`src/rtl/pkg_heatctrl.sv`:
```
// Shared state encoding and defaults for the bubble memory heater sequencer.
// Holds the parameters that the top and timer agree on.
package pkg_heatctrl;

  typedef enum logic [2:0] {
    S_COLD   = 3'd0,
    S_HEAT   = 3'd1,
    S_SETTLE = 3'd2,
    S_READY  = 3'd3,
    S_DRAIN  = 3'd4,
    S_FAULT  = 3'd5
  } state_t;

  localparam int SETTLE_TICKS_DEF = 4096;
  localparam int HEAT_TIMEOUT_DEF = 1048576;
  localparam int CNT_W_DEF        = 20;
  localparam int DROP_CNT_W       = 8;

  // The 2 MHz bubble clock only runs while an access can be live.
  function automatic logic clk_runs(input state_t s);
    return (s == S_READY) || (s == S_DRAIN);
  endfunction

endpackage

```
`src/rtl/mdl_heatctrl_timer.sv`:
```
// Tick counter for the heat/settle windows; hit is registered and means the
// count now equals term, so term must describe the state being entered.
module mdl_heatctrl_timer
  import pkg_heatctrl::*;
#(
  parameter int CNT_W = CNT_W_DEF
) (
  input  logic             i_MCLK,
  input  logic             i_RST,
  input  logic             cen,
  input  logic             clr,
  input  logic [CNT_W-1:0] term,
  output logic             hit
);

  logic [CNT_W-1:0] cnt_q;
  logic [CNT_W-1:0] cnt_nxt;

  assign cnt_nxt = clr ? '0 : cnt_q + CNT_W'(1);

  always_ff @(posedge i_MCLK) begin
    if (i_RST) begin
      cnt_q <= '0;
      hit   <= 1'b0;
    end else if (cen) begin
      cnt_q <= cnt_nxt;
      hit   <= (cnt_nxt == term);
    end
  end

endmodule

```
`src/rtl/mdl_heatctrl.sv`:
```
// Heater warm-up sequencer and single-access gate; all outputs registered, 1 tick latency.
// A temperature drop stops the bubble clock at once when idle, or after the live access completes.
module mdl_heatctrl
  import pkg_heatctrl::*;
#(
  parameter int SETTLE_TICKS = SETTLE_TICKS_DEF,
  parameter int HEAT_TIMEOUT = HEAT_TIMEOUT_DEF,
  parameter int CNT_W        = CNT_W_DEF
) (
  input  logic                  i_MCLK,
  input  logic                  i_RST,
  input  logic                  i_CLK4M_PCEN_n,
  input  logic                  i_TEMPDROP_SET_n,
  input  logic                  i_HEATEN_n,
  input  logic                  i_ACC_REQ,
  input  logic                  i_ACC_DONE,
  input  logic                  i_RETRY,
  output logic                  o_CLK2M_STOP_n,
  output logic                  o_ACC_GNT,
  output logic                  o_READY,
  output logic                  o_FAULT,
  output logic [DROP_CNT_W-1:0] o_DROP_CNT
);

  localparam logic [CNT_W-1:0] SETTLE_TERM = CNT_W'(SETTLE_TICKS - 1);
  localparam logic [CNT_W-1:0] HEAT_TERM   = CNT_W'(HEAT_TIMEOUT - 1);

  state_t                state_q;
  state_t                state_nxt;
  logic                  tick;
  logic                  drop;
  logic                  done;
  logic                  gnt_nxt;
  logic                  mute_q;
  logic                  mute_nxt;
  logic [DROP_CNT_W-1:0] drop_cnt_nxt;
  logic                  tmr_clr;
  logic                  tmr_hit;
  logic [CNT_W-1:0]      tmr_term;

  assign tick = ~i_CLK4M_PCEN_n;
  assign drop = ~i_TEMPDROP_SET_n;
  assign done = o_ACC_GNT & i_ACC_DONE;

  always_comb begin
    state_nxt = state_q;
    gnt_nxt   = o_ACC_GNT;
    case (state_q)
      S_COLD: state_nxt = S_HEAT;
      S_HEAT: begin
        if (i_HEATEN_n)   state_nxt = S_SETTLE;
        else if (tmr_hit) state_nxt = S_FAULT;
      end
      S_SETTLE: begin
        if (!i_HEATEN_n)  state_nxt = S_HEAT;
        else if (tmr_hit) state_nxt = S_READY;
      end
      S_READY: begin
        if (done) begin
          gnt_nxt = 1'b0;
          if (drop) state_nxt = S_HEAT;
        end else if (drop) begin
          // An in-flight access must finish before the clock may stop.
          state_nxt = o_ACC_GNT ? S_DRAIN : S_HEAT;
        end else if (!o_ACC_GNT && i_ACC_REQ && !mute_q) begin
          gnt_nxt = 1'b1;
        end
      end
      S_DRAIN: begin
        if (done) begin
          gnt_nxt   = 1'b0;
          state_nxt = S_HEAT;
        end
      end
      S_FAULT: begin
        if (i_RETRY) state_nxt = S_COLD;
      end
      default: state_nxt = S_COLD;
    endcase
    if (!clk_runs(state_nxt)) gnt_nxt = 1'b0;
  end

  // Requester gets one tick after a grant drops to release its request.
  assign mute_nxt     = o_ACC_GNT & ~gnt_nxt;
  assign drop_cnt_nxt = (drop && (o_DROP_CNT != '1)) ? o_DROP_CNT + DROP_CNT_W'(1) : o_DROP_CNT;

  // Every entry into HEAT or SETTLE starts a fresh window.
  assign tmr_clr  = (state_nxt != state_q) ||
                    !((state_nxt == S_HEAT) || (state_nxt == S_SETTLE));
  assign tmr_term = (state_nxt == S_SETTLE) ? SETTLE_TERM : HEAT_TERM;

  mdl_heatctrl_timer #(
    .CNT_W (CNT_W)
  ) u_timer (
    .i_MCLK (i_MCLK),
    .i_RST  (i_RST),
    .cen    (tick),
    .clr    (tmr_clr),
    .term   (tmr_term),
    .hit    (tmr_hit)
  );

  always_ff @(posedge i_MCLK) begin
    if (i_RST) begin
      state_q        <= S_COLD;
      mute_q         <= 1'b0;
      o_CLK2M_STOP_n <= 1'b0;
      o_ACC_GNT      <= 1'b0;
      o_READY        <= 1'b0;
      o_FAULT        <= 1'b0;
      o_DROP_CNT     <= '0;
    end else if (tick) begin
      state_q        <= state_nxt;
      mute_q         <= mute_nxt;
      o_CLK2M_STOP_n <= clk_runs(state_nxt);
      o_ACC_GNT      <= gnt_nxt;
      o_READY        <= (state_nxt == S_READY);
      o_FAULT        <= (state_nxt == S_FAULT);
      o_DROP_CNT     <= drop_cnt_nxt;
    end
  end

endmodule

```
`config.mk`:
```
export PLATFORM = ihp-sg13g2
export DESIGN_NAME = mdl_heatctrl
export DESIGN_NICKNAME = d
export VERILOG_FILES = /design/src/rtl/pkg_heatctrl.sv /design/src/rtl/mdl_heatctrl_timer.sv /design/src/rtl/mdl_heatctrl.sv
export SDC_FILE = /design/constraint.sdc
export NUM_CORES = 1
export LEC_CHECK = 0
export BUFFER_PORTS_ARGS = -buffer_cell sg13g2_buf_2
export CORE_ASPECT_RATIO = 0.9
export CORE_MARGIN = 22
export CORE_UTILIZATION = 40
export CTS_BUF_LIST = sg13g2_buf_4
export CTS_CLUSTER_SIZE = 4
export DETAILED_ROUTE_END_ITERATION = 7
export PLACE_DENSITY_LB_ADDON = 0.08
export SYNTH_ARGS = -nofsm -noshare
export SYNTH_HDL_FRONTEND = slang
export SYNTH_SLANG_ARGS = --single-unit
export TNS_END_PERCENT = 30
```
`constraint.sdc`:
```
create_clock -name i_MCLK -period 2.46 [get_ports i_MCLK]
set_clock_uncertainty 0.15 [all_clocks]
set_input_delay 0.123 -clock i_MCLK [delete_from_list [all_inputs] [get_ports i_MCLK]]
set_output_delay 0.123 -clock i_MCLK [all_outputs]
set_load 0.1 [all_outputs]
```
==> flow_summary.toml, run 1 <==
[status]
status = "finished clean"

[critical_path]
setup.worst_path.end_class = "flop"
start_kind = "flop"
cp_data_required_time_ns = 2.41
path_class = "reg -> reg"
critPathTopFamily = "simple AND/OR/NAND/NOR gates"
path_common_cell = "buf_1"
crit_path_top_delay_cell = "nand3_1"
crit_path_max_incr_delay_ns = 0.34
worstPathMaxFanout = 8
path_buf_inv = 2
worstPathCellList = "buf_1, nor2b_1, a221oi_1, nand3_1, buf_1, nor3_1, nand3b_1, a21oi_1"
crit_arrival_ns = 1.92

[layout]
n_fill_cell = 622
num_antenna_cells = 0
instances_no_fill = 354
post-route-util_pct = 47.2
drive_gt1_share_pct = 9.60
register_area_mm2 = 0.00181
area_growth_pct = 14.7
multiInputGateArea_mm2 = 0.00212
fin_nets = 361

[clock_tree]
cts_num_sinks = 37
worst_skew_pair.late_latency_ns = 0.23
path_clk_slew_ns = 0.04
root_buffer = "buf_4"
cts_made_buffers = 9
cts-htree-levels = 3
holdBufCountCts = 2
cts_post_setup_buffers_inserted = 0
cts.path.max_buffers = 2
cts_tree = "built"
cts_resized = 0

[placement]
placedCellCount = 340
gp_congestion = 0.486
hpwlAfterDp_um = 5180
io_buffers = 19

[die]
ioPinCount = 20
die_area_mm2 = 0.0213
rows = 25
tapCellCount = 0
die_h_um = 141
die_w_um = 151
core_area_mm2 = 0.0101
initial_core_util_pct = 41.1

[power_and_ir_drop]
ir_worst_vdd_mv = 1.51
p_per_area_mw_per_mm2 = 250
leakage_nw = 347

[sta]
drv_slew = 0
tns_ns = 0
finalSetupViolations = 0
hold_violations = 0
post-route-period-util_pct = 80.1
clock.fmax_mhz = 508
tightest_slew_ns = 0.345
relSlewSlack_pct = 86.2
fanout_violations = 0
post-route-min-period_ns = 1.97
rsz0062_at_grt = "no"

[yosys]
yosysTopAreaCell = "dfrbpq_1"
ys_seq_area_share_pct = 43.6
ys_top_cells_by_area = "dfrbpq_1, a21oi_1, o21ai_1, nor2_1, nand3b_1"
synth_top_area_share_pct = 43.6
synth.distinct_cells = 34
synth_most_common_cell = "dfrbpq_1"
ys_ff_latch = 37
post_synth.cell_area_avg_um2 = 14.9
synth_commonest_cells = "dfrbpq_1, a21oi_1, nor2_1, o21ai_1, nand2_1"
postSynthCellCount = 280
synth_area_mm2 = 0.00416
ys.flop_type = "dfrbpq_1"
yosysWarnings = 1

[routing]
drc = 0
firstDrtPassIters = 4
routed_wl_um = 6910
antenna_left = 0
routedWlPerCell_um = 19.5
vias = 2051
drtIter0Drc = 91
viasPerCell = 5.79

[flow_run]
drv_cap = 0

[global_routing]
grt-ovfl-total = 0
antenna_found_initial = 0
grt_first_pass_wirelength_um = 11800
grt_max_degree = 9
grt_pass1_vias = 2109
grt.total_usage_pct = 4.78

[worst_hold_path]
hold_class = "in -> reg"
==> where the power goes <==
part | total [W] | internal [W] | switching (W)
Clock | 0.000279 | 0.000138 | 0.000142
Sequential | 0.000823 | 0.000819 | 0.00000379
Combinational | 0.0000892 | 0.0000303 | 0.0000589
==> stage by stage <==
stage	hold WS [ns]	total power [W]	setup WS (ns)	cell area, µm²
3_3_place_gp	0.140	0.000921	0.594	4590
6_report	0.0247	0.00119	0.490	4770
2_1_floorplan	0.117	0.000902	0.634	4420
5_1_grt	0.0440	0.00124	0.265	4770
3_5_place_dp	0.140	0.000920	0.477	4590
4_1_cts	0.0109	0.00121	0.462	4770
==> registers in the layout, indices dropped and copies added, names as in the netlist <==
register and flops:
mute_q 1, o_DROP_CNT 8, o_READY 1, state_q 3, o_FAULT 1, o_CLK2M_STOP_n 1
u_timer.hit 1, u_timer.cnt_q 20, o_ACC_GNT 1
==> worst min-delay path, cell delays in order <==
cell and delay [ns]:
buf_2 0.08, nor2_1 0.07, nor2_1 0.06, nor3_1 0.04
==> placed cells by master, fill, tap and decap left out <==
cell type	count
xnor2_1	1
nand2_2	1
nor2_1	32
a21oi_1	34
and2_2	1
o21ai_1	26
buf_2	19
buf_4	9
nor3_2	1
or4_1	1
dfrbpq_1	37
nor2b_2	1
dlygate4sd3_1	2
nand2b_1	10
nand3b_1	14
nor2b_1	11
nor4_1	7
nor3_1	5
a22oi_1	6
mux2_2	1
a21o_1	3
inv_1	14
and3_1	3
tiehi	37
xor2_1	5
buf_1	21
nor4_2	1
nand2_1	15
and2_1	10
and4_1	3
nand3_1	8
nand4_1	7
a221oi_1	4
mux2_1	4
==> cell type report <==
| class | count | area share [%] |
|---|---|---|
| clock inverter | 3 | 0.342 |
| clock buffer | 9 | 2.74 |
| timing repair buffer | 42 | 7.49 |
| tie | 37 | 5.63 |
| inverter | 11 | 1.26 |
| multi-input combinational | 215 | 44.5 |
| sequential | 37 | 38.0 |
==> worst paths after layout <==
path | from | to | slack, ns | cells past startpoint
hold / removal | i_TEMPDROP_SET_n | o_DROP_CNT[0] | 0.02 | 4
hold reg to reg | o_FAULT | o_FAULT | 0.15 | 2
setup reg to reg | state_q[2] | u_timer.cnt_q[14] | 0.49 | 8
setup / recovery | state_q[2] | u_timer.cnt_q[14] | 0.49 | 8
==> cell families (layout without fill, tap and decap cells) <==
family                 count (synthesis)  in the layout  share of synthesized area, %
buffers and inverters                 27             65                          5.15
AO/OA/AOI/OAI                         73             73                          17.0
AND/OR/NAND/NOR                      131            131                          29.8
other                                  1             37                         0.175
flip-flops                            37             37                          43.6
XOR/XNOR                               6              6                          2.09
multiplexers                           5              5                          2.23
==> per-layer routing <==
layer   wire length (µm)  track usage, %
Metal5                 0               0
Metal4               140           0.132
Metal3              3210            7.98
Metal2              3560            11.5
No activity file was read; power rests on OpenSTA's default activity.
==> inputs of run 2 (changes only) <==
Clock period 2.46 ns to 2 ns, I/O delays scaled along.
==> run 2 against run 1 <==
Critical endpoint is now u_timer.cnt_q[15]. Highest routed layer unchanged. Clock power increased by 23%. Total power rose by 23%. Global-route usage rose by 0.13 points. Design area up 0.87%. Largest power group unchanged.
==> flow_summary.toml, run 2 (synthesized netlist as in run 1, its figures left out) <==
[status]
status = "finished clean"

[routing]
firstDrtPassIters = 4
drtIter0Drc = 100
drc = 0
viasPerCell = 5.71
routedWlPerCell_um = 19.6
vias = 2045
routed_wl_um = 7000
antenna_left = 0

[placement]
gp_congestion = 0.483
io_buffers = 19
placedCellCount = 343
postPlaceCellArea_mm2 = 0.00462
hpwlAfterDp_um = 5280

[clock_tree]
cts.path.max_buffers = 2
cts_resized = 0
cts_made_buffers = 9
worst_skew_pair.late_latency_ns = 0.23
cts_num_sinks = 37
cts_post_setup_buffers_inserted = 0
cts-htree-levels = 3
path_clk_slew_ns = 0.04
holdBufCountCts = 3
root_buffer = "buf_4"
cts_tree = "built"

[flow_run]
drv_cap = 0

[global_routing]
grt_max_degree = 9
grt.total_usage_pct = 4.91
grt_first_pass_wirelength_um = 12100
antenna_found_initial = 0
grt-ovfl-total = 0
grt_pass1_vias = 2145

[die]
core_area_mm2 = 0.0101
die_area_mm2 = 0.0213
die_w_um = 151
ioPinCount = 20
tapCellCount = 0
initial_core_util_pct = 41.1
rows = 25
die_h_um = 141

[sta]
hold_violations = 0
post-route-period-util_pct = 87.8
tns_ns = 0
hold_ws_ns = 0.0194
drv_slew = 0
finalSetupViolations = 0
fanout_violations = 0
tightest_slew_ns = 0.272
post-route-min-period_ns = 1.76
rsz0062_at_grt = "no"
relSlewSlack_pct = 89.1
clock.fmax_mhz = 569

[layout]
reg.largest.list = "u_timer.cnt_q x20, o_DROP_CNT x8, state_q x3"
drive_gt1_share_pct = 10.1
top_register = "u_timer.cnt_q"
instances_no_fill = 358
final_area_mm2 = 0.00481
num_antenna_cells = 0
area_growth_pct = 15.7
post-route-util_pct = 47.6
largest_reg_flops = 20
final_cell_mix = "dfrbpq_1, tiehi, a21oi_1, nor2_1, o21ai_1"
fin_nets = 365

[worst_hold_path]
hold_class = "in -> reg"

[power_and_ir_drop]
leakage_nw = 342
p_per_area_mw_per_mm2 = 306
ir_worst_vdd_mv = 2.62

[critical_path]
path_class = "reg -> reg"
cp_data_required_time_ns = 1.95
crit_arrival_ns = 1.71
worstPathMaxFanout = 7
setup.worst_path.end_class = "flop"
start_kind = "flop"
## run 2: metrics by stage
stage	power [W]	setup WS, ns
finish	0.00147	0.243
CTS	0.00149	0.243
floorplan	0.00111	0.174
detailed placement	0.00113	0.265
global placement	0.00113	0.308
global route	0.00153	0.0384
## run 2: metal layers
layer   global-route usage [%]  part of all wire, %  wire, µm  vias to the layer above
Metal4                       0                  1.3        88                        0
Metal1                       -                    -         -                     1134
Metal5                       0                    0         0                        -
Metal2                    11.9                   53      3710                      894
Metal3                    8.19                   46      3200                       17
## run 2: final timing paths
| path | from | slack (ns) | cells past startpoint | end |
|---|---|---|---|---|
| worst max-delay path | state_q[0] | 0.24 | 10 | u_timer.cnt_q[15] |
| worst min-delay path | i_TEMPDROP_SET_n | 0.02 | 4 | o_DROP_CNT[0] |
| worst max register to register | state_q[0] | 0.24 | 10 | u_timer.cnt_q[15] |
| worst min register to register | o_FAULT | 0.16 | 2 | o_FAULT |
## run 2: layout make-up
cell class	instances	area (µm²)
Timing Repair Buffer	46	399
Tie cell	37	269
Fill cell	632	5300
Clock buffer	9	131
Multi-Input combinational cell	215	2120
Clock inverter	3	16.3
Sequential cell	37	1810
Inverter	11	59.9
## run 2: critical path, stage by stage, from the launching register on
cell      delay, ns
dfrbpq_1       0.21
buf_1          0.15
nor2b_1        0.17
a22oi_1        0.08
a21oi_1        0.09
nand3_1        0.11
buf_1          0.14
buf_1          0.12
nor3_1         0.20
nand3b_1       0.12
a21oi_1        0.08
## run 2: power breakdown
part,switching (W),internal [W],total [W]
clock,0.000175,0.000169,0.000344
sequential,0.00000496,0.00101,0.00101
combinational,0.0000735,0.0000399,0.000113
